`src/rtl/bus_arbiter_2m.sv`:
```
// Two-master shared-bus controller: round-robin grant FSM with bounded tenure,
// shared address/write/data mux, page decode into two slave selects, and read return.
module bus_arbiter_2m #(
  parameter logic [7:0] S0_PAGE  = 8'h00,
  parameter logic [7:0] S1_PAGE  = 8'h07,
  parameter int         MAX_HOLD = 16
) (
  input  logic        clk,
  input  logic        reset,
  input  logic        m0_req,
  input  logic        m1_req,
  input  logic        m0_wr,
  input  logic        m1_wr,
  input  logic [15:0] m0_addr,
  input  logic [15:0] m1_addr,
  input  logic [31:0] m0_dout,
  input  logic [31:0] m1_dout,
  input  logic [31:0] s0_dout,
  input  logic [31:0] s1_dout,
  output logic        m0_grant,
  output logic        m1_grant,
  output logic        s_sel0,
  output logic        s_sel1,
  output logic [15:0] s_addr,
  output logic        s_wr,
  output logic [31:0] s_din,
  output logic [31:0] m_din
);

  localparam int HOLD_W = $clog2(MAX_HOLD);
  localparam logic [HOLD_W-1:0] HOLD_LAST = HOLD_W'(MAX_HOLD - 1);

  typedef enum logic [1:0] {
    IDLE = 2'd0,
    G0   = 2'd1,
    G1   = 2'd2
  } state_t;

  state_t              state_q, state_d;
  logic [HOLD_W-1:0]   hold_q, hold_d;
  logic                last_q, last_d;
  logic [1:0]          sel_q;
  logic                granted;
  logic                page0_hit;
  logic                page1_hit;

  // Arbitration: next grant, tenure count and round-robin pointer
  always_comb begin
    state_d = state_q;
    unique case (state_q)
      IDLE: begin
        if (m0_req && m1_req) state_d = last_q ? G0 : G1;
        else if (m0_req)      state_d = G0;
        else if (m1_req)      state_d = G1;
      end
      G0: begin
        if (!m0_req)                           state_d = m1_req ? G1 : IDLE;
        else if (m1_req && hold_q == HOLD_LAST) state_d = G1;
      end
      G1: begin
        if (!m1_req)                           state_d = m0_req ? G0 : IDLE;
        else if (m0_req && hold_q == HOLD_LAST) state_d = G0;
      end
      default: state_d = IDLE;
    endcase

    // Saturating at HOLD_LAST lets an uncontested owner keep the bus while a
    // newly arriving requester still gets it on the very next edge.
    hold_d = hold_q;
    if (state_d != state_q)                          hold_d = '0;
    else if (state_q != IDLE && hold_q != HOLD_LAST) hold_d = hold_q + 1'b1;

    last_d = last_q;
    if (state_d == G0)      last_d = 1'b0;
    else if (state_d == G1) last_d = 1'b1;
  end

  always_ff @(posedge clk or posedge reset) begin
    if (reset) begin
      state_q <= IDLE;
      hold_q  <= '0;
      last_q  <= 1'b1;
      sel_q   <= 2'b00;
    end else begin
      state_q <= state_d;
      hold_q  <= hold_d;
      last_q  <= last_d;
      sel_q   <= {s_sel1, s_sel0};
    end
  end

  // Shared bus drive and decode, combinational from the grant state
  always_comb begin
    m0_grant = (state_q == G0);
    m1_grant = (state_q == G1);
    granted  = m0_grant | m1_grant;
    s_addr   = 16'h0000;
    s_wr     = 1'b0;
    s_din    = 32'h0000_0000;
    if (m0_grant) begin
      s_addr = m0_addr;
      s_wr   = m0_wr;
      s_din  = m0_dout;
    end else if (m1_grant) begin
      s_addr = m1_addr;
      s_wr   = m1_wr;
      s_din  = m1_dout;
    end
    page0_hit = (s_addr[15:8] == S0_PAGE);
    page1_hit = (s_addr[15:8] == S1_PAGE);
    s_sel0    = granted & page0_hit;
    s_sel1    = granted & page1_hit & ~page0_hit;
  end

  // Read return follows the select of the previous cycle
  always_comb begin
    unique case (sel_q)
      2'b01:   m_din = s0_dout;
      2'b10:   m_din = s1_dout;
      default: m_din = 32'h0000_0000;
    endcase
  end

endmodule

```
`config.mk`:
```
export PLATFORM = asap7
export DESIGN_NAME = bus_arbiter_2m
export DESIGN_NICKNAME = d
export VERILOG_FILES = /design/src/rtl/bus_arbiter_2m.sv
export SDC_FILE = /design/constraint.sdc
export NUM_CORES = 1
export LEC_CHECK = 0
export BUFFER_PORTS_ARGS = -buffer_cell BUFx2_ASAP7_75t_R
export CAP_MARGIN = 20
export CELL_PAD_IN_SITES_DETAIL_PLACEMENT = 2
export CELL_PAD_IN_SITES_GLOBAL_PLACEMENT = 2
export CORE_ASPECT_RATIO = 2
export CORE_MARGIN = 1.5
export CORE_UTILIZATION = 13
export CORNER = BC
export CTS_CLUSTER_SIZE = 40
export DETAILED_ROUTE_END_ITERATION = 10
export PLACE_DENSITY_LB_ADDON = 0.08
export SLEW_MARGIN = 20
export SYNTH_ARGS = -nofsm -noshare
export SYNTH_HDL_FRONTEND = slang
export SYNTH_SLANG_ARGS = --single-unit
```
`constraint.sdc`:
```
# times in ps, capacitances in fF
create_clock -name clk -period 150 [get_ports clk]
set_input_delay 7.5 -clock clk [delete_from_list [all_inputs] [get_ports clk]]
set_output_delay 7.5 -clock clk [all_outputs]
set_load 0.5 [all_outputs]
```
==> flow_metrics.env, run 1 <==
export IMPL_crit_path_frequent_cell="BUFx3"
export IMPL_status="finished with violations"
export IMPL_cts_max_level=1
export IMPL_grt_pass1_wl_um=2240
export IMPL_top_usage_layer="M3"
export IMPL_hold_violations=0
export IMPL_p_total_uw=764
export IMPL_fp_dieW_um=12.2
export IMPL_cts_sinks=9
export IMPL_worstSetupPathType="register to output pin"
export IMPL_synth_common_cells="AO22x1, BUFx2, AND3x1, DFFASRHQNx1, INVx1"
export IMPL_wirelength_m2_um=477
export IMPL_cp_cell_sequence="BUFx6f, AND3x1, BUFx3, AOI211x1, AND4x1, BUFx3"
export IMPL_grt_util_m3_pct=13.6
export IMPL_clock_latency_ps=36
export IMPL_ys_flop_type="DFFASRHQNx1"
export IMPL_synth_compound_area_share_pct=58.1
export IMPL_p_leak_nw=31.8
export IMPL_grt_usage_pct=7.00
export IMPL_hp_class="input port to register"
export IMPL_synth_seq_cells=9
export IMPL_critPathCaptureType="output pin"
export IMPL_violations="negative setup slack"
export IMPL_via_per_inst=5.68
export IMPL_ys_seq_area_share_pct=15.6
export IMPL_globalRoutem2Util_pct=11.6
export IMPL_design_area_um2=50.5
export IMPL_setup_viol=94
export IMPL_vdd_drop_max_mv=4.72
export IMPL_place_congestion=0.570
export IMPL_slowest_stage="DFFASRHQNx1"
export IMPL_power_density_nw_per_um2=15100
export IMPL_ys_warnings_count=1
export IMPL_worstPathRequired_ps=143
export IMPL_drive_above_1_share_pct=78.9
export IMPL_ys_types=27
export IMPL_placedInstanceArea_um2=45.8
export IMPL_path_clk_slew_ps=12
export IMPL_cts_tree="built"
export IMPL_clockBufferDepth=2
export IMPL_cts_root_buf="BUFx4"
export IMPL_die_area_um2=260
export IMPL_area_growth_pct=131
export IMPL_dp_final_hpwl_um=1380
export IMPL_multi_input_area_um2=17.5
export IMPL_finalWirelength_um=1610
export IMPL_max_slew_margin_pct=80.8
export IMPL_dr_first_iter_drc_count=20
export IMPL_cap_violations=0
export IMPL_slew_violations=0
export IMPL_ioPinCount=251
export IMPL_async_flop_share_pct=100
export IMPL_num_fill_cells=1022
export IMPL_clock_fmax_ghz=4.93
export IMPL_placeableCoreArea_um2=165
export IMPL_synth_comb_area_leader="compound AO/OA/AOI/OAI gates"
export IMPL_synth_xor_area_share_pct=0.732
export IMPL_grt_pass1_vias=3528
export IMPL_die_y_um=21.4
export IMPL_yosys_cell_count_top_type="AO22x1"
export IMPL_finalClockSkew_ps=1.67
export IMPL_avgSynthCellArea_um2=0.124
export IMPL_yosys_area_share_simple_pct=16.2
export IMPL_synth_cells=177
export IMPL_worst_setup_path_start_kind="register"
export IMPL_rows=67
export IMPL_diodes=0
export IMPL_wl_m4_um=232
export IMPL_nets=631
export IMPL_start_util_pct=13.3
export IMPL_drc=0
export IMPL_cp_arrival_ps=195
export IMPL_wl_m3_um=696
export IMPL_grt_overflow_total=0
export IMPL_ant_nets=0
export IMPL_synthAdderAreaFrac_pct=0
export IMPL_numCtsBuffers=3
export IMPL_synth_top_area_cell="AO22x1"
export IMPL_cpPeakStageDelay_ps=56
export IMPL_worst_slew_pin_slew_ps=61.4
export IMPL_synth_area_um2=21.9
export IMPL_min_period_ps=203
export IMPL_regArea_um2=3.41
export IMPL_post_route_period_util_pct=135
export IMPL_yosysTopAreaCellShare_pct=46.1
export IMPL_numPortBuffers=250
export IMPL_num_vias=3396
export IMPL_rsz0062_at_grt="yes"
export IMPL_grt_max_degree=30
export IMPL_drt_pass1_iter_count=4
export IMPL_fin_ws_ps=-52.7
export IMPL_wire_per_inst_um=2.69
export IMPL_critPathMaxFanout=5
export IMPL_use_m4_pct=4.40
export IMPL_ys_top_cells_by_area="AO22x1, DFFASRHQNx1, BUFx2"
==> timing repair <==
action / 4_1_cts / 5_1_grt
resized for setup: 107 / 21
setup buffers: 1 / 3
hold endpoints to repair: 11 / 0
pin swaps: 24 / 10
endpoints found under the setup margin: 94 / 94
cloned: 8 / 2
hold buffers: 4 / 0
==> power by group <==
group	leakage, nW	switching (mW)	internal (mW)
registers	0.957	0.00936	0.0733
clock network	0.457	0.0378	0.0922
logic	30.4	0.205	0.347
==> per-layer routing <==
layer,vias to the layer above,share of wire [%]
M5,0,12
M2,1694,30
M3,287,43
M6,0,0
M1,1277,-
M7,-,0
M4,138,14
==> through the flow <==
stage | setup WS [ps] | hold WS [ps] | util (%) | TNS (ps) | cells
2_1_floorplan | -13.7 | 4.60 | - | -182 | 185
3_3_place_gp | -11.4 | 21.1 | 27.7 | -382 | 576
3_5_place_dp | -12.8 | 21.5 | 27.7 | -437 | 576
4_1_cts | -52.0 | 1.63 | 30.0 | -2982 | 593
5_1_grt | -56.8 | 4.14 | 30.6 | -3496 | 598
6_report | -52.7 | 3.70 | 30.6 | -3112 | 598
==> flip-flops by register name (all words and copies together), names as in the netlist <==
signal / count
sel_q: 2
last_q: 1
state_q: 2
hold_q: 4
==> cell families after synthesis <==
| logic type | count (synthesis) |
|---|---|
| AND/OR/NAND/NOR | 39 |
| XOR/XNOR | 1 |
| other | 1 |
| buffers and inverters | 30 |
| AO/OA/AOI/OAI | 97 |
| flip-flops | 9 |
==> worst paths after layout <==
check                      slack, ps          to       start  cells after the start
max                              -53      s_sel0  state_q[1]                      6
min in group asynchronous          6  state_q[1]       reset                      4
max in group asynchronous        111      last_q       reset                      4
max reg2reg                      -23   hold_q[1]  state_q[1]                      6
min                                4  state_q[0]      m0_req                      2
min reg2reg                       49   hold_q[3]   hold_q[3]                      2
==> critical path: cells and delay by family, from the launching register on <==
family / cells / cell delay [ps]
flip-flops: 1 / 56
AO/OA/AOI/OAI: 1 / 10
AND/OR/NAND/NOR: 2 / 41
buffers and inverters: 3 / 50
==> cell type report <==
type                       count  share of cell area, %
sequential                     9                   6.75
tap                          134                   7.73
tie                            9                  0.779
timing repair buffer         295                   48.1
clock buffer                   4                   1.07
multi-input combinational    137                   34.5
inverter                      10                   1.04
==> cell usage in the layout, fill, tap and decap left out <==
cell type / count
BUFx12f: 2
OA222x2: 1
INVx2: 3
AOI22x1: 2
OR2x2: 3
OA21x2: 2
AOI221x1: 1
XOR2x2: 1
AND2x4: 6
NAND2x2: 1
AND3x1: 10
BUFx12: 1
AOI21x1: 2
AND4x1: 1
AO21x1: 2
NAND2x1: 1
TIEHIx1: 9
OR3x1: 3
BUFx6f: 20
BUFx4f: 1
OAI21x1: 1
AOI211x1: 3
OR4x1: 4
NOR2x2: 2
INVx4: 1
DFFASRHQNx1: 9
BUFx4: 3
NOR2x1: 5
OA211x2: 6
AO22x2: 38
BUFx3: 64
AND2x2: 3
BUFx2: 208
INVx1: 6
AO22x1: 39
Note: power is estimated with default switching activity, not from simulation.
==> run 2: changes to the inputs <==
--- a/config.mk
+++ b/config.mk
@@ -9,7 +9,7 @@
 export CAP_MARGIN = 20
 export CELL_PAD_IN_SITES_DETAIL_PLACEMENT = 2
 export CELL_PAD_IN_SITES_GLOBAL_PLACEMENT = 2
-export CORE_ASPECT_RATIO = 2
+export CORE_ASPECT_RATIO = 1.25
 export CORE_MARGIN = 1.5
 export CORE_UTILIZATION = 13
 export CORNER = BC
==> flow_metrics.env, run 2 (synthesis results as in run 1) <==
export IMPL_nets=634
export IMPL_critical_path_startpoint="state_q[1]"
export IMPL_p_int_uw=488
export IMPL_num_fill_cells=1020
export IMPL_tns_ps=-2898
export IMPL_crit_path_frequent_cell="AND3x1"
export IMPL_place_congestion=0.580
export IMPL_clockBufferDepth=2
export IMPL_regMostFlops="hold_q"
export IMPL_numCtsBuffers=3
export IMPL_seqPwrFrac_pct=11.4
export IMPL_max_slew_margin_pct=81.2
export IMPL_start_util_pct=13.3
export IMPL_fin_ws_ps=-50.5
export IMPL_min_delay_start="m0_req"
export IMPL_placeableCoreArea_um2=165
export IMPL_dp_final_hpwl_um=1370
export IMPL_grt_pass1_wl_um=2220
export IMPL_violations="negative setup slack"
export IMPL_numPortBuffers=250
export IMPL_wirelength_m2_um=559
export IMPL_cp_arrival_ps=193
export IMPL_wl_m4_um=225
export IMPL_dp_cells=551
export IMPL_critPathCaptureType="output pin"
export IMPL_path_clk_slew_ps=11
export IMPL_cts_max_level=1
export IMPL_postLayoutCoreUtil_pct=29.5
export IMPL_clock_fmax_ghz=4.99
export IMPL_reg2regPathDepth=5
export IMPL_critPathTopFamily="flip-flops"
export IMPL_die_area_um2=256
export IMPL_whs_path_depth=2
export IMPL_clock_latency_ps=36
export IMPL_design_area_um2=48.8
export IMPL_cts_tree="built"
export IMPL_via_per_inst=6.06
export IMPL_cp_depth=5
export IMPL_wl_m3_um=607
export IMPL_critPathMaxFanout=5
export IMPL_combPwrFrac_pct=70.8
export IMPL_status="finished with violations"
export IMPL_p_switching_uw=242
export IMPL_mostFrequentLayoutCell="BUFx2"
export IMPL_grt_max_degree=23
export IMPL_final_cells=573
export IMPL_diodes=0
export IMPL_grt_usage_pct=7.09
export IMPL_wire_per_inst_um=2.78
export IMPL_worstPathRequired_ps=143
export IMPL_top_regs="hold_q x4, sel_q x2, state_q x2"
export IMPL_num_vias=3472
export IMPL_hold_violations=0
export IMPL_setup_viol=94
export IMPL_worst_slew_pin_slew_ps=60.3
export IMPL_cp_cell_sequence="BUFx6f, AND3x1, OA222x2, AND3x1, BUFx3"
export IMPL_worst_setup_path_start_kind="register"
export IMPL_dr_first_iter_drc_count=51
export IMPL_min_period_ps=201
export IMPL_largest_register_ffs=4
export IMPL_grt_pass1_vias=3406
export IMPL_vdd_drop_max_mv=3.48
export IMPL_die_y_um=17.5
export IMPL_area_growth_pct=122
export IMPL_cap_violations=0
export IMPL_cts_root_buf="BUFx4"
export IMPL_slowest_stage="DFFASRHQNx1"
export IMPL_grt_overflow_total=0
export IMPL_post_route_period_util_pct=134
export IMPL_drive_above_1_share_pct=77.7
export IMPL_ant_nets=0
export IMPL_cts_sinks=9
export IMPL_power_density_nw_per_um2=15000
export IMPL_slew_violations=0
export IMPL_fp_dieW_um=14.6
export IMPL_rsz0062_at_grt="yes"
export IMPL_ioPinCount=251
export IMPL_reg2reg_from="state_q[0]"
export IMPL_drt_pass1_iter_count=2
export IMPL_p_leak_nw=30.4
export IMPL_finalClockSkew_ps=1.36
export IMPL_clockPowerShare_pct=17.8
export IMPL_rows=53
export IMPL_cp_num_buf_inv=2
export IMPL_final_cell_mix="BUFx2, BUFx3, AO22x1"
export IMPL_worstSetupPathType="register to output pin"
export IMPL_hp_class="input port to register"
export IMPL_finalWirelength_um=1590
export IMPL_cpPeakStageDelay_ps=55
export IMPL_sw_frac_of_total_pct=33.2
export IMPL_drc=0
export IMPL_placedInstanceArea_um2=45.2
run 2: per-stage QoR:
| stage | power [mW] | hold slack [ps] | setup slack [ps] |
|---|---|---|---|
| 2_1_floorplan | 0.293 | 4.60 | -13.7 |
| 3_3_place_gp | 0.557 | 22.1 | -10.9 |
| 3_5_place_dp | 0.558 | 22.0 | -12.2 |
| 4_1_cts | 0.732 | 3.32 | -50.9 |
| 5_1_grt | 0.765 | 4.28 | -56.0 |
| 6_report | 0.730 | 3.45 | -50.5 |
run 2: cell type report:
cell class	instances	area [µm²]	area share, %
multi-input combinational	140	17.7	36.3
tap	106	3.09	6.34
timing repair buffer	295	23.1	47.3
clock buffer	4	0.539	1.11
inverter	10	0.539	1.11
tie	9	0.394	0.807
sequential	9	3.41	7.00
run 2: power by group through the flow:
stage                     logic [mW]  clock network [mW]  registers [mW]
final                          0.517               0.130          0.0831
after global routing           0.545               0.136          0.0841
after CTS                      0.517               0.132          0.0835
after detailed placement       0.473                   0          0.0846
after global placement         0.473                   0          0.0843
after floorplan                0.206                   0          0.0871
run 2: path summary, 6_finish.rpt:
path / slack (ps) / end
setup / recovery: -51 / s_sel1
hold / removal: 3 / state_q[0]
setup reg to reg: -14 / hold_q[3]
hold reg to reg: 51 / hold_q[3]
max in group asynchronous: 113 / last_q
min in group asynchronous: 7 / hold_q[1]
run 2: per-layer routing:
layer / up-vias / share of wire [%] / track usage [%]
M6: 8 / 0 / 0
M2: 1733 / 35 / 14.1
M1: 1286 / - / -
M4: 129 / 14 / 4.00
M7: - / 0 / 0
M3: 308 / 38 / 12.3
M5: 8 / 13 / 4.80
run 2: what timing repair did:
| item | in CTS | in global routing |
|---|---|---|
| gates cloned | 5 | 0 |
| gates resized for setup | 75 | 8 |
| hold buffers | 4 | 0 |
| pin swaps | 34 | 27 |
| endpoints found under the setup margin | 94 | 94 |
| endpoints found under the hold margin | 11 | 0 |
| setup buffers | 7 | 4 |
==> run 3: changes to the inputs <==
--- a/config.mk
+++ b/config.mk
@@ -5,13 +5,14 @@
 export SDC_FILE = /design/constraint.sdc
 export NUM_CORES = 1
 export LEC_CHECK = 0
+export ABC_AREA = 1
 export BUFFER_PORTS_ARGS = -buffer_cell BUFx2_ASAP7_75t_R
 export CAP_MARGIN = 20
 export CELL_PAD_IN_SITES_DETAIL_PLACEMENT = 2
 export CELL_PAD_IN_SITES_GLOBAL_PLACEMENT = 2
 export CORE_ASPECT_RATIO = 1.25
 export CORE_MARGIN = 1.5
-export CORE_UTILIZATION = 13
+export CORE_UTILIZATION = 14
 export CORNER = BC
 export CTS_CLUSTER_SIZE = 40
 export DETAILED_ROUTE_END_ITERATION = 10
==> flow_metrics.env, run 3 <==
export IMPL_drive_above_1_share_pct=76.2
export IMPL_setup_viol=94
export IMPL_ys_flop_type="DFFASRHQNx1"
export IMPL_numCtsBuffers=3
export IMPL_critPathMaxFanout=5
export IMPL_worstSetupPathType="register to output pin"
export IMPL_die_y_um=17.3
export IMPL_worst_setup_path_start_kind="register"
export IMPL_placeableCoreArea_um2=160
export IMPL_post_route_period_util_pct=137
export IMPL_cp_arrival_ps=198
export IMPL_pre_cts_ws_ps=-29.4
export IMPL_slew_violations=0
export IMPL_avgSynthCellArea_um2=0.126
export IMPL_min_period_ps=205
export IMPL_ys_warnings_count=1
export IMPL_path_clk_slew_ps=11
export IMPL_fin_ws_ps=-55.2
export IMPL_ys_top_cells_by_area="AO22x1, DFFASRHQNx1, BUFx2"
export IMPL_rows=52
export IMPL_grt_max_degree=33
export IMPL_drt_pass1_iter_count=2
export IMPL_p_leak_nw=30.9
export IMPL_fp_dieW_um=14.4
export IMPL_finalClockSkew_ps=1.08
export IMPL_synth_cells=181
export IMPL_largest_register_ffs=4
export IMPL_wire_per_inst_um=2.64
export IMPL_die_area_um2=249
export IMPL_dp_final_hpwl_um=1350
export IMPL_synth_seq_cells=9
export IMPL_grt_pass1_wl_um=2180
export IMPL_nets=646
export IMPL_cts_root_buf="BUFx4"
export IMPL_ys_types=26
export IMPL_top_usage_layer="M2"
export IMPL_place_congestion=0.580
export IMPL_power_density_nw_per_um2=37600
export IMPL_synth_top_area_cell="AO22x1"
export IMPL_clock_fmax_ghz=4.87
export IMPL_critPathCaptureType="output pin"
export IMPL_worstPathRequired_ps=143
export IMPL_ioPinCount=251
export IMPL_diodes=0
export IMPL_clockBufferDepth=2
export IMPL_grt_pass1_vias=3482
export IMPL_cts_sinks=9
export IMPL_hp_class="input port to register"
export IMPL_status="finished with violations"
export IMPL_via_per_inst=5.89
export IMPL_async_flop_share_pct=100
export IMPL_ant_nets=0
export IMPL_final_cells=583
export IMPL_area_growth_pct=121
export IMPL_grt_overflow_total=0
export IMPL_synth_area_um2=22.8
export IMPL_globalRoutem2Util_pct=13.0
export IMPL_finalWirelength_um=1540
export IMPL_regMostFlops="hold_q"
export IMPL_top_regs="hold_q x4, sel_q x2, state_q x2"
export IMPL_numPortBuffers=250
export IMPL_mostFrequentLayoutCell="BUFx2"
export IMPL_cts_max_level=1
export IMPL_p_total_mw=1.90
export IMPL_synth_common_cells="AO22x1, BUFx2, INVx1, NOR2x1, DFFASRHQNx1"
export IMPL_use_m4_pct=3.66
export IMPL_vdd_drop_max_mv=4.97
export IMPL_num_vias=3434
export IMPL_grt_util_m3_pct=12.9
export IMPL_ys_seq_area_share_pct=15.0
export IMPL_yosys_cell_count_top_type="AO22x1"
export IMPL_dp_cells=556
export IMPL_worst_slew_pin_slew_ps=59.3
export IMPL_drc=0
export IMPL_max_slew_margin_pct=81.5
export IMPL_yosysTopAreaCellShare_pct=44.3
export IMPL_dr_first_iter_drc_count=25
export IMPL_cts_tree="built"
export IMPL_hold_violations=0
export IMPL_start_util_pct=14.3
export IMPL_violations="negative setup slack"
export IMPL_rsz0062_at_grt="yes"
export IMPL_tns_ps=-2933
export IMPL_clock_latency_ps=35
export IMPL_final_cell_mix="BUFx2, BUFx3, AO22x1"
export IMPL_grt_usage_pct=7.12
export IMPL_cap_violations=0
run 3: cell types whose count changed in the layout (fill, tap and decap cells not counted), moves of 5 or more:
cell	previous run	this run
NOR3x1	0	5
INVx1	5	12
AND3x1	10	1
OA211x2	6	0
NOR2x2	2	7
OAI21x1	1	7
AO22x2	32	38
BUFx6f	6	14
AND2x4	7	2
NOR2x1	5	11
run 3: path summary, 6_finish.rpt:
check | from | endpoint | slack, ps | cells past startpoint
max | state_q[1] | s_sel1 | -55 | 7
min | m0_addr[8] | sel_q[1] | 3 | 4
max reg2reg | state_q[1] | hold_q[0] | -37 | 10
min reg2reg | last_q | last_q | 56 | 2
max in group asynchronous | reset | last_q | 112 | 4
min in group asynchronous | reset | sel_q[0] | 8 | 4
run 3: worst max-delay path: stages, from the launching register on:
cell and delay (ps):
DFFASRHQNx1 42, BUFx6f 18, BUFx6f 14, NOR2x2 10, AO22x2 22, NOR2x1 11
AND4x2 28, BUFx3 14
run 3: cell families after synthesis:
logic type | Yosys count | share of synthesized area, %
flip-flops | 9 | 15.0
AO/OA/AOI/OAI | 94 | 53.4
buffers and inverters | 34 | 9.71
AND/OR/NAND/NOR | 41 | 20.3
other | 1 | 0.192
XOR/XNOR | 2 | 1.41
run 3: routing by layer:
metal  part of all wire, %  routed length, µm
M2                      33                507
M3                      40                613
M4                      12                184
M5                      15                235
M6                       0                  0
M7                       0                  0
run 3: through the flow:
stage               area, µm²  utilization, %  hold WS (ps)
finish                   50.5            31.6          3.19
global route             50.5            31.6          4.72
CTS                      49.5            30.9         0.983
detailed placement       45.9            28.7          20.4
global placement         45.9            28.7          20.4
floorplan                23.2               -          4.60
run 3: area by class of cell:
type	instances	area [µm²]
inverter	17	0.933
timing repair buffer	299	23.9
tie	9	0.394
tap	104	3.03
multi-input combinational	141	18.5
clock buffer	4	0.379
fill	1013	109
sequential	9	3.41
run 3: what timing repair did:
action / 4_1_cts / 5_1_grt
resized for setup: 68 / 47
setup buffers: 15 / 5
endpoints found under the setup margin: 94 / 94
hold endpoints to repair: 9 / 0
pin swaps: 16 / 20
gates cloned: 5 / 2
hold buffers: 2 / 0
run 3: power by group:
group | switching, mW | total [mW] | internal, mW
clock | 0.0324 | 0.0884 | 0.0560
combinational | 0.720 | 1.68 | 0.961
sequential | 0.0214 | 0.129 | 0.108
total | 0.774 | 1.90 | 1.12
